File: src/rtl/nor_gate_bank.sv
// Bank of independent multi-input NOR gates with a per-channel clocked delay
// (transport or inertial) and a sticky toggle-rate oscillation monitor.
module nor_gate_bank #(
  parameter int unsigned         CHANNELS    = 3,
  parameter int unsigned         INPUTS      = 3,
  parameter int unsigned         DELAY       = 9,
  parameter logic [CHANNELS-1:0] IC          = '0,
  parameter int unsigned         INERTIAL    = 0,
  parameter int unsigned         WINDOW      = 64,
  parameter int unsigned         MAX_TOGGLES = 8
) (
  input  logic                         clk,
  input  logic                         rst,
  input  logic [CHANNELS*INPUTS-1:0]   in,
  input  logic                         osc_clr,
  output logic [CHANNELS-1:0]          y,
  output logic [CHANNELS-1:0]          osc,
  output logic                         osc_any
);

  localparam int unsigned CNT_W = (DELAY > 1) ? $clog2(DELAY) : 1;
  localparam int unsigned WC_W  = $clog2(WINDOW);
  localparam int unsigned TC_W  = $clog2(MAX_TOGGLES + 1);

  localparam logic [CNT_W-1:0] CNT_LAST = CNT_W'(DELAY - 1);
  localparam logic [WC_W-1:0]  WC_LAST  = WC_W'(WINDOW - 1);
  localparam logic [TC_W-1:0]  TC_MAX   = TC_W'(MAX_TOGGLES);

  logic [CHANNELS-1:0] n;
  logic [CHANNELS-1:0] y_now;
  logic [CHANNELS-1:0] y_next;

  always_comb begin
    n = '0;
    for (int unsigned i = 0; i < CHANNELS; i++) begin
      n[i] = ~|in[i*INPUTS +: INPUTS];
    end
  end

  generate
    if (INERTIAL != 0) begin : g_inertial
      logic [CHANNELS-1:0] y_q;
      logic [CHANNELS-1:0] y_d;
      logic [CNT_W-1:0]    cnt_q [CHANNELS];
      logic [CNT_W-1:0]    cnt_d [CHANNELS];

      // cnt counts consecutive edges at which n disagrees with y
      always_comb begin
        y_d   = y_q;
        cnt_d = cnt_q;
        for (int unsigned i = 0; i < CHANNELS; i++) begin
          if (n[i] == y_q[i]) begin
            cnt_d[i] = '0;
          end else if (cnt_q[i] == CNT_LAST) begin
            y_d[i]   = n[i];
            cnt_d[i] = '0;
          end else begin
            cnt_d[i] = cnt_q[i] + CNT_W'(1);
          end
        end
      end

      always_ff @(posedge clk) begin
        if (rst) begin
          y_q   <= IC;
          cnt_q <= '{default: '0};
        end else begin
          y_q   <= y_d;
          cnt_q <= cnt_d;
        end
      end

      always_comb begin
        y_now  = y_q;
        y_next = y_d;
      end
    end else begin : g_transport
      logic [DELAY-1:0] sr_q [CHANNELS];
      logic [DELAY-1:0] sr_d [CHANNELS];

      // Stage 0 is the LSB; the MSB is the delayed output
      always_comb begin
        y_now  = '0;
        y_next = '0;
        for (int unsigned i = 0; i < CHANNELS; i++) begin
          sr_d[i]   = (sr_q[i] << 1) | DELAY'(n[i]);
          y_now[i]  = sr_q[i][DELAY-1];
          y_next[i] = sr_d[i][DELAY-1];
        end
      end

      always_ff @(posedge clk) begin
        if (rst) begin
          for (int unsigned i = 0; i < CHANNELS; i++) begin
            sr_q[i] <= {DELAY{IC[i]}};
          end
        end else begin
          sr_q <= sr_d;
        end
      end
    end
  endgenerate

  logic [WC_W-1:0]     wc_q, wc_d;
  logic [TC_W-1:0]     tc_q [CHANNELS];
  logic [TC_W-1:0]     tc_d [CHANNELS];
  logic [CHANNELS-1:0] osc_q, osc_d;
  logic [CHANNELS-1:0] toggle;
  logic                wrap;

  // The oscillation check uses the pre-wrap count; a wrap-edge toggle opens the new window at 1
  always_comb begin
    wrap   = (wc_q == WC_LAST);
    wc_d   = wrap ? '0 : wc_q + WC_W'(1);
    toggle = y_next ^ y_now;
    osc_d  = '0;
    tc_d   = tc_q;
    for (int unsigned i = 0; i < CHANNELS; i++) begin
      osc_d[i] = (toggle[i] && (tc_q[i] == TC_MAX)) || (osc_q[i] && !osc_clr);
      if (wrap) begin
        tc_d[i] = toggle[i] ? TC_W'(1) : '0;
      end else if (toggle[i] && (tc_q[i] != TC_MAX)) begin
        tc_d[i] = tc_q[i] + TC_W'(1);
      end
    end
  end

  always_ff @(posedge clk) begin
    if (rst) begin
      wc_q  <= '0;
      tc_q  <= '{default: '0};
      osc_q <= '0;
    end else begin
      wc_q  <= wc_d;
      tc_q  <= tc_d;
      osc_q <= osc_d;
    end
  end

  assign y       = y_now;
  assign osc     = osc_q;
  assign osc_any = |osc_q;

endmodule
File: config.mk
export PLATFORM = ihp-sg13g2
export DESIGN_NAME = nor_gate_bank
export DESIGN_NICKNAME = d
export VERILOG_FILES = /design/src/rtl/nor_gate_bank.sv
export SDC_FILE = /design/constraint.sdc
export NUM_CORES = 1
export LEC_CHECK = 0
export BUFFER_PORTS_ARGS = -buffer_cell sg13g2_buf_2
export CAP_MARGIN = 20
export CORE_AREA = 24 24 101 180
export DETAILED_ROUTE_END_ITERATION = 8
export DIE_AREA = 0 0 125 204
export PLACE_DENSITY = 0.47
export SLEW_MARGIN = 10
export SYNTH_ARGS = -nofsm -noshare
export SYNTH_HDL_FRONTEND = slang
export SYNTH_SLANG_ARGS = --single-unit
File: constraint.sdc
create_clock -name clk -period 0.95 [get_ports clk]
set_clock_uncertainty 0.2 [all_clocks]
set_input_delay 0.1425 -clock clk [delete_from_list [all_inputs] [get_ports clk]]
set_output_delay 0.1425 -clock clk [all_outputs]
set_load 0.02 [all_outputs]
Word-level counts from Yosys, hierarchy flattened
Index checks and enable logic that the tools add are counted.
Operators by class
  eq/ne operators: 7
  add/sub/neg operators: 4
  mux-type cells: 9
  bitwise operators: 4
  reduce and logical (&&, ||, !) cells: 24
Operators by type and width (count)
  9-bit by 1-bit bitwise OR with 9-bit output: 3
  4-bit two-way mux: 6
  4-bit by 1-bit adder with 4-bit output (second input constant): 3
  4-bit == test (second input constant): 3
  4-bit != test (second input constant): 3
  3-bit OR reduction: 4
  1-bit logical AND: 9
  6-bit by 1-bit adder with 6-bit output (second input constant): 1
  6-bit == test (second input constant): 1
  2-bit nonzero test: 3
  1-bit logical NOT: 4
  1-bit logical OR: 3
  1-bit two-way mux: 3
  3-bit XOR: 1
  2-bit OR reduction: 1
Word-level totals
  bits in registers: 48
  word-level logic and storage cells: 56
  input port bits: 12
  output and inout port bits: 7

Depth between registers and ports, before layout
Gate-level depths: netlist (run 1).
  depth in word-level cells: 7
  mapped depth: 5

Worst setup path after synthesis (run 1)
OpenSTA, ideal clock, no wires.
  kind: reg-to-reg
  start: register g_transport.sr_q, in the netlist y[0]
  end: register tc_q[11] (netlist name)
  cell stages (with the launch flop): 5
  path buffers: 0
  required time: 0.629 ns
  clock period less this slack: 1.063 ns
  path slack: -0.113 ns
  arrival time: 0.742 ns
  path through: dfrbpq_1 xor2_1 nand4_1 xnor2_1 nor2_1
On the way
  word-level cells in the longest chain between the ends: 3
RTL lines
  from (decl): RTL line 78  | logic [DELAY-1:0] sr_q [CHANNELS];
  from (signal, indexed assignment): RTL line 95  | sr_q[i] <= {DELAY{IC[i]}};
  from (signal assigned): RTL line 98  | sr_q <= sr_d;
  3-bit XOR: RTL line 115  | toggle = y_next ^ y_now;
  1-bit logical AND: RTL line 122  | end else if (toggle[i] && (tc_q[i] != TC_MAX)) begin
  2-bit nonzero test (no source line)
  to (signal assigned): RTL line 135  | tc_q <= tc_d;
  to (decl): RTL line 105  | logic [TC_W-1:0] tc_q [CHANNELS];
Every way passes these cells.
A chain may end at the register's enable or synchronous reset.

Worst setup path after layout (run 1)
  start: register wc_q[0]
  end: register tc_q[9] (netlist name)
On the way
  word-level cells in the longest chain between the ends: 2
RTL lines
  from (decl): RTL line 104  | logic [WC_W-1:0] wc_q, wc_d;
  from (signal assigned): RTL line 134  | wc_q <= wc_d;
  6-bit == test *: RTL line 113  | wrap = (wc_q == WC_LAST);
  4-bit two-way mux or 2-bit nonzero test (tied branches)
Every way passes the cells marked *; elsewhere a longest branch is shown, timed or not.

==> results.yml, run 1 <==
status:
  status: "finished with violations"
  violations: "negative setup slack"
floorplan:
  tapCellCount: 0
  ios: 19
  core_um2: 11600
  die_w_um: 125
  die_y_um: 204
  start_util: 0.296
  die-area_um2: 25500
  fp-row-count: 40
final_layout:
  fin_area_um2: 4840
  final_util: 0.417
  drive_above_1_share: 0.233
  layout_commonest_cell: "tiehi"
  nNetsFinal: 299
  syn2layout_area_growth_pct: 40.9
  num_antenna_cells: 0
  fillers: 720
  final_cell_mix: "tiehi (48), buf_1 (40), dfrbpq_1 (36), buf_2 (27), nor2b_1 (25)"
setup_path:
  critPathBufInv: 2
  critical-path-max-stage-delay_ns: 0.19
  crit_required_ns: 0.81
  cp_slowest_cell: "and4_2"
  critical_path_class: "reg -> reg"
  crit_family: "simple AND/OR/NAND/NOR gates"
  cp.arrival_ns: 0.90
  crit_chain: "and4_2 -> nand3_1 -> buf_4 -> nand2b_2 -> buf_8 -> nor2_2"
  worst-path-max-fanout: 6
  endpoint_kind: "flip-flop"
  startpoint_type: "flip-flop"
timing:
  max_freq_ghz: 0.964
  finalSetupViolations: 14
  period_share: 1.09
  final.min_clock_period_ns: 1.04
  relSlewSlack: 0.935
  worst_pin_slew_ns: 0.163
  finalHoldViolCount: 0
  drv_fanout: 0
  rsz0062_at_grt: "true"
  worst_slack_ns: -0.0879
  maxSlewViolCount: 0
synth:
  ys_seq_area_frac: 0.684
  avgSynthCellArea_um2: 21.8
  synth_seq_cells: 48
  synth.cell_area_um2: 3440
  yosysTopAreaCellShare: 0.684
  synth.area.top_cells: "dfrbpq_1 (68%), nor2b_1 (7.1%), xor2_1 (5.1%)"
  synth_area_leader_cell: "dfrbpq_1"
  ys_warn_count: 1
  synthCells: 158
  synth_cell_type_count: 20
cts:
  clock-sinks: 48
  ctsLongestPathBuffers: 2
  cts_max_level: 3
  clkTransAtPathRegs_ns: 0.03
  cts_root_buf: "buf_8"
  clock_latency_ns: 0.18
  cts_tree: "done"
  cts_buffers: 9
power:
  power_uw: 4190
  ir_drop_mv: 16.7
  p_leak_uw: 0.447
  power_density_nw_per_um2: 864
placed_design:
  port_buffers: 18
  gp_congestion: 0.493
  place_area_um2: 4250
  dp_hpwl_um: 3770
route:
  wirelength_um: 5380
  drtIter0Drc: 45
  ant_nets: 0
  firstDrtPassIters: 4
  drc_errors: 0
  via_per_inst: 4.57
  vias: 1333
  wire_per_inst_um: 18.4
worst_hold_path:
  hold_class: "in -> reg"
grt:
  grt_start_max_net_pins: 9
  grt_overflow: 0
  grt.total_usage: 0.0317
  grt_pass1_wl_um: 8620
  antenna_found_initial: 0
  grt_pass1_vias: 1392
job:
  cap_violations: 0
==> worst min-delay path, stage by stage <==
cell     delay [ns]
buf_2          0.05
inv_1          0.06
a22oi_1        0.09
nor2_1         0.04
==> cell usage after synthesis <==
cell type	n
tiehi	1
nor4_1	9
xnor2_1	5
buf_8	1
and4_2	1
nand3_1	5
o21ai_1	3
or3_1	1
xor2_1	12
nor2_1	18
nand2b_2	1
nand2_1	5
inv_1	7
dfrbpq_1	48
a21o_1	3
nor2b_1	27
buf_1	4
nand4_1	3
a22oi_1	3
and3_1	1
==> where the power goes <==
group	switching, uW	internal (uW)	total (uW)
combinational	62.9	64.1	127
clock	515	779	1290
sequential	3.64	2760	2770
==> final cells by class <==
type | instances | area, um^2 | area share
Tie cell | 48 | 348 | 0.0719
Timing Repair Buffer | 76 | 778 | 0.161
Multi-Input combinational cell | 97 | 1040 | 0.215
Clock buffer | 16 | 263 | 0.0543
Inverter | 7 | 38.1 | 0.00787
Sequential cell | 48 | 2370 | 0.490
==> per-layer routing <==
| metal | GRT usage | wire [um] |
|---|---|---|
| Metal4 | 0.000543 | 67 |
| Metal3 | 0.0437 | 2030 |
| Metal2 | 0.0877 | 3280 |
| Metal5 | 0 | 3 |
==> registers in the layout, summed over array words and instances, names as in the netlist <==
name	cells
osc	3
wc_q	6
g_transport.sr_q	24
tc_q	12
y	3
==> path summary, 6_finish.rpt <==
| path | start | to | slack, ns | depth (start not counted) |
|---|---|---|---|---|
| worst max-delay path | wc_q[0] | tc_q[9] | -0.09 | 6 |
| worst min-delay path | osc_clr | osc[0] | 0.03 | 4 |
| worst max register to register | wc_q[0] | tc_q[9] | -0.09 | 6 |
| worst min register to register | g_transport.sr_q[19] | g_transport.sr_q[20] | 0.06 | 1 |
==> cell families (layout without fill, tap and decap cells) <==
group / count (synthesis) / in the layout / synth area share
xor gates and xnor gates: 17 / 17 / 0.0718
other: 1 / 48 / 0.00211
and+or+nand+nor: 71 / 71 / 0.187
DFF: 48 / 48 / 0.684
buffers and inverters: 12 / 99 / 0.0264
AOI/OAI and AO/OA: 9 / 9 / 0.0285
==> stage by stage <==
step / instances / setup TNS [ns] / setup slack, ns / hold slack (ns)
2_1_floorplan: 205 / -0.744 / -0.0635 / -0.00119
3_3_place_gp: 256 / -1.05 / -0.0911 / 0.0479
3_5_place_dp: 256 / -1.12 / -0.104 / 0.0495
4_1_cts: 287 / -1.10 / -0.0881 / 0.0228
5_1_grt: 292 / -1.93 / -0.131 / 0.0511
6_report: 292 / -1.04 / -0.0879 / 0.0311
==> repair_timing <==
| action | CTS | global route |
|---|---|---|
| resized for setup | 11 | 12 |
| pin swaps | 9 | 10 |
| setup endpoints to repair | 16 | 18 |
| hold endpoints to repair | 3 | 0 |
| setup buffers | 6 | 5 |
| hold buffers | 9 | 0 |
Power figures use the tool's default switching activity.
==> inputs of run 2 (changes only) <==
Settings changed: CORE_AREA 24 24 101 180 to 24 24 89 156, DIE_AREA 0 0 125 204 to 0 0 113 180, PLACE_DENSITY 0.47 to 0.63.
==> run 2 against run 1 <==
  * The flow still finishes with violations (negative setup slack)
  * Critical path depth down 1
  * Via count decreased by 1.1%
  * Final cell count grew 1.0%
  * Die area shrank 20%
  * Total power shrank 10%
  * Worst hold slack worse by 0.014 ns
  * Global-route usage is 0.75 points higher
  * Largest cell class unchanged
==> results.yml, run 2 (synthesis results as in run 1) <==
route:
  metal3_wirelength_um: 1830
  vias: 1318
  via_per_inst: 4.47
  metal2Wirelength_um: 3200
  wirelength_um: 5180
  ant_nets: 0
  route.metal4.wl_um: 151
  wire_per_inst_um: 17.6
  drtIter0Drc: 47
  drc_errors: 0
  firstDrtPassIters: 4
setup_path:
  r2r_start: "wc_q[3]"
  endpoint_kind: "flip-flop"
  crit_required_ns: 0.87
  rrSetupSlack_ns: -0.15
  cp_slowest_cell: "and4_2"
  critPathBufInv: 1
  startpoint_type: "flip-flop"
  cp.arrival_ns: 1.01
  reg2regPathDepth: 5
  critical-path-max-stage-delay_ns: 0.20
  crit_chain: "and4_2 -> nand3_1 -> buf_2 -> o21ai_1 -> a21o_1"
  critical_path_class: "reg -> reg"
  worst-path-max-fanout: 3
  crit_family: "simple AND/OR/NAND/NOR gates"
  r2r-end: "tc_q[0]"
grt:
  grt.total_usage: 0.0392
  grt_pass1_vias: 1425
  grt_start_max_net_pins: 9
  grt_overflow: 0
  grt_pass1_wl_um: 8610
  antenna_found_initial: 0
timing:
  final.min_clock_period_ns: 1.10
  finalSetupViolations: 17
  relSlewSlack: 0.939
  maxSlewViolCount: 0
  max_freq_ghz: 0.912
  hold_ws_ns: 0.0166
  worst_pin_slew_ns: 0.153
  period_share: 1.15
  rsz0062_at_grt: "true"
  worst_slack_ns: -0.147
  finalHoldViolCount: 0
  drv_fanout: 0
  fin_tns_setup_ns: -1.54
final_layout:
  syn2layout_area_growth_pct: 44.2
  largest_register_ff_count: 24
  regMostFlops: "g_transport.sr_q"
  final_cell_mix: "tiehi (48), dfrbpq_1 (38), buf_1 (30), nor2b_1 (27), buf_2 (27)"
  num_antenna_cells: 0
  drive_above_1_share: 0.244
  top_regs: "g_transport.sr_q: 24 flops, tc_q: 12 flops, wc_q: 6 flops"
  layout_commonest_cell: "tiehi"
  fillers: 452
  nNetsFinal: 302
cts:
  clock-sinks: 48
  cts_root_buf: "buf_4"
  cts_max_level: 3
  clkTransAtPathRegs_ns: 0.05
  ctsLongestPathBuffers: 2
  cts_tree: "done"
  cts_buffers: 9
  clock_latency_ns: 0.23
worst_hold_path:
  hold_end: "g_transport.sr_q[6]"
  hold_class: "in -> reg"
  hold_start: "rst"
  min_path_cells: 4
placed_design:
  dp_hpwl_um: 3570
  pre_cts_slack_ns: -0.120
  port_buffers: 18
  gp_congestion: 0.507
floorplan:
  die_y_um: 180
  start_util: 0.413
  tapCellCount: 0
  fp-row-count: 34
  core_um2: 8330
  die-area_um2: 20300
  ios: 19
  die_w_um: 113
status:
  violations: "negative setup slack"
  status: "finished with violations"
power:
  power_uw: 3760
  ir_drop_mv: 11.1
  power_density_nw_per_um2: 759
  p_leak_uw: 0.241
job:
  cap_violations: 0
-- run 2: area by class of cell --
type | instances | area [um^2] | area share
Inverter | 7 | 38.1 | 0.00769
Tie cell | 48 | 348 | 0.0703
Timing Repair Buffer | 79 | 1000 | 0.202
Clock buffer | 16 | 181 | 0.0366
Sequential cell | 48 | 2370 | 0.478
Multi-Input combinational cell | 97 | 1020 | 0.205
-- run 2: stage by stage --
step	cell area, um^2	util	std cells
2_1_floorplan	3790	-	205
3_3_place_gp	4240	0.510	256
3_5_place_dp	4240	0.510	256
4_1_cts	4760	0.571	291
5_1_grt	4960	0.595	295
6_report	4960	0.595	295
-- run 2: per-layer routing --
metal   track usage  part of all wire
Metal5            0                 0
Metal4      0.00159             0.029
Metal3       0.0511              0.35
Metal2        0.110              0.62
-- run 2: worst max path at each step --
| stage | slack [ns] | cells after the start | endpoint | from |
|---|---|---|---|---|
| global placement | -0.1 | 5 | tc_q[8] | wc_q[3] |
| finish | -0.15 | 5 | tc_q[0] | wc_q[3] |
| CTS | -0.14 | 5 | tc_q[4] | wc_q[3] |
| detailed placement | -0.12 | 5 | tc_q[4] | wc_q[3] |
| global route | -0.19 | 5 | tc_q[0] | wc_q[3] |
| floorplan | -0.06 | 5 | tc_q[11] | wc_q[3] |
-- run 2: power by group --
group | total, uW | internal, uW | switching [uW]
registers | 2750 | 2750 | 4.09
clock network | 870 | 431 | 439
logic | 140 | 75.1 | 65.0
total | 3760 | 3260 | 508
-- run 2: worst reg2reg max path, stage delays in order (launching register included) --
cell and delay [ns]:
dfrbpq_1 0.19, and4_2 0.20, nand3_1 0.11, buf_2 0.12, o21ai_1 0.04, a21o_1 0.12
-- run 2: what timing repair did --
| action | 4_1_cts | 5_1_grt |
|---|---|---|
| resized for setup | 14 | 25 |
| endpoints found under the setup margin | 15 | 26 |
| gates cloned | 0 | 0 |
| hold buffers | 13 | 1 |
| hold endpoints to repair | 11 | 4 |
| pin swaps | 7 | 9 |
| setup buffers | 6 | 7 |
==> inputs of run 3 (changes only) <==
Settings changed: BUFFER_PORTS_ARGS -buffer_cell sg13g2_buf_2 to not set, CAP_MARGIN 20 to 10, DONT_BUFFER_PORTS set to 1, PLACE_DENSITY 0.63 to 0.6.
==> run 3 against run 2 <==
  * The flow finishes with violations (negative hold slack, negative setup slack)
  * Sequential cell count is the same
  * Total power shrank 1.6%
  * Routed wire length grew 3.0%
  * Global-route usage grew 0.12 points
  * Final cell count shrank 9.5%
  * Largest power group unchanged
==> results.yml, run 3 (synthesis results as in run 1) <==
status:
  violations: "negative hold slack, negative setup slack"
  status: "finished with violations"
final_layout:
  final_cell_mix: "tiehi (48), dfrbpq_1 (35), buf_1 (32), nor2b_1 (24), dfrbpq_2 (13)"
  syn2layout_area_growth_pct: 33.3
  top_regs: "g_transport.sr_q: 24 flops, tc_q: 12 flops, wc_q: 6 flops"
  fillers: 456
  seq_area_um2: 2380
  largest_register_ff_count: 24
  nNetsFinal: 274
  regMostFlops: "g_transport.sr_q"
  num_antenna_cells: 0
  final_util: 0.550
  drive_above_1_share: 0.221
  layout_commonest_cell: "tiehi"
  multi_input_area_um2: 1080
power:
  power_uw: 3700
  ir_drop_mv: 4.95
  p_leak_uw: 0.258
  power_density_nw_per_um2: 808
setup_path:
  cp_slowest_cell: "dfrbpq_2"
  endpoint_kind: "flip-flop"
  critPathBufInv: 2
  reg2regPathDepth: 6
  critical-path-max-stage-delay_ns: 0.20
  cpMostUsedCell: "xor2_1"
  critical_path_class: "reg -> reg"
  startpoint_type: "flip-flop"
  crit_required_ns: 0.86
  rrSetupSlack_ns: -0.11
  crit_family: "XOR/XNOR gates"
  cp.arrival_ns: 0.97
  r2r_start: "y[2]"
  r2r-end: "tc_q[1]"
  worst-path-max-fanout: 3
  crit_chain: "xor2_1 -> buf_2 -> buf_1 -> nand2_2 -> xor2_1 -> nor2_2"
floorplan:
  start_util: 0.413
  fp-row-count: 34
  core_um2: 8330
  die_y_um: 180
  ios: 19
  die_w_um: 113
  tapCellCount: 0
  die-area_um2: 20300
timing:
  hold_ws_ns: -0.231
  finalHoldViolCount: 48
  relSlewSlack: 0.931
  maxSlewViolCount: 0
  finalSetupViolations: 16
  final.min_clock_period_ns: 1.06
  max_freq_ghz: 0.945
  worst_slack_ns: -0.108
  rsz0062_at_grt: "true"
  drv_fanout: 0
  period_share: 1.11
  worst_pin_slew_ns: 0.174
cts:
  clock-sinks: 48
  cts_buffers: 9
  ctsLongestPathBuffers: 2
  cts_tree: "done"
  ctsHoldBuffers: 12
  cts_root_buf: "buf_4"
  clkTransAtPathRegs_ns: 0.05
  clock_latency_ns: 0.22
  cts_max_level: 3
route:
  drc_errors: 0
  via_per_inst: 4.84
  vias: 1292
  firstDrtPassIters: 4
  wire_per_inst_um: 20.0
  wirelength_um: 5340
  ant_nets: 0
  drtIter0Drc: 73
grt:
  grt_pass1_wl_um: 8940
  grt_pass1_vias: 1407
  grt.total_usage: 0.0404
  antenna_found_initial: 0
  grt_start_max_net_pins: 44
  grt_overflow: 0
placed_design:
  gp_congestion: 0.512
  dp_hpwl_um: 3790
  port_buffers: 0
worst_hold_path:
  hold_end: "y[2]"
  hold_class: "in -> reg"
  min_path_cells: 1
  hold_start: "rst"
job:
  cap_violations: 0
==> run 3: worst reg2reg max path, stage delays in order (launching register included) <==
cell and delay (ns):
dfrbpq_2 0.20, xor2_1 0.13, buf_2 0.12, buf_1 0.09
nand2_2 0.06, xor2_1 0.10, nor2_2 0.04
==> run 3: worst max path at each step <==
stage	from	to	slack, ns	depth (start not counted)
after global routing	y[2]	tc_q[1]	-0.16	6
after detailed placement	wc_q[3]	tc_q[2]	-0.09	6
after floorplan	wc_q[3]	tc_q[11]	-0.06	5
final	y[2]	tc_q[1]	-0.11	6
after global placement	wc_q[3]	tc_q[3]	-0.09	6
after CTS	wc_q[0]	tc_q[11]	-0.09	6
==> run 3: timing repair <==
action / CTS / global route
resized for setup: 20 / 21
hold endpoints to repair: 48 / 39
pin swaps: 14 / 16
setup buffers: 7 / 5
endpoints found under the setup margin: 17 / 25
==> run 3: through the flow <==
step,worst slack (ns),cells,setup TNS (ns),instance area (um^2),hold WS (ns)
final,-0.108,267,-1.21,4580,-0.231
after CTS,-0.0864,266,-1.14,4500,-0.226
after floorplan,-0.0635,205,-0.744,3790,-0.00119
after global routing,-0.157,267,-1.87,4580,-0.231
after global placement,-0.0851,231,-0.994,3980,0.00242
after detailed placement,-0.0912,231,-1.15,3980,0.00156
==> run 3: per-layer routing <==
| metal | global-route usage | routed length, um | up-vias | share of wire |
|---|---|---|---|---|
| Metal1 | - | - | 725 | - |
| Metal2 | 0.117 | 3330 | 550 | 0.62 |
| Metal3 | 0.0490 | 1870 | 17 | 0.35 |
| Metal4 | 0.00296 | 137 | 0 | 0.026 |
| Metal5 | 0 | 0 | - | 0 |
==> run 3: final cells by class <==
class                           instances  share of cell area
Sequential cell                        48               0.518
Tie cell                               48              0.0760
Inverter                                7             0.00831
Timing Repair Buffer                   51               0.122
Multi-Input combinational cell         97               0.236
Clock buffer                           16              0.0396
==> run 3: where the power goes <==
group | switching [uW] | internal [uW]
Clock | 429 | 431
Combinational | 46.0 | 44.1
Sequential | 3.86 | 2750
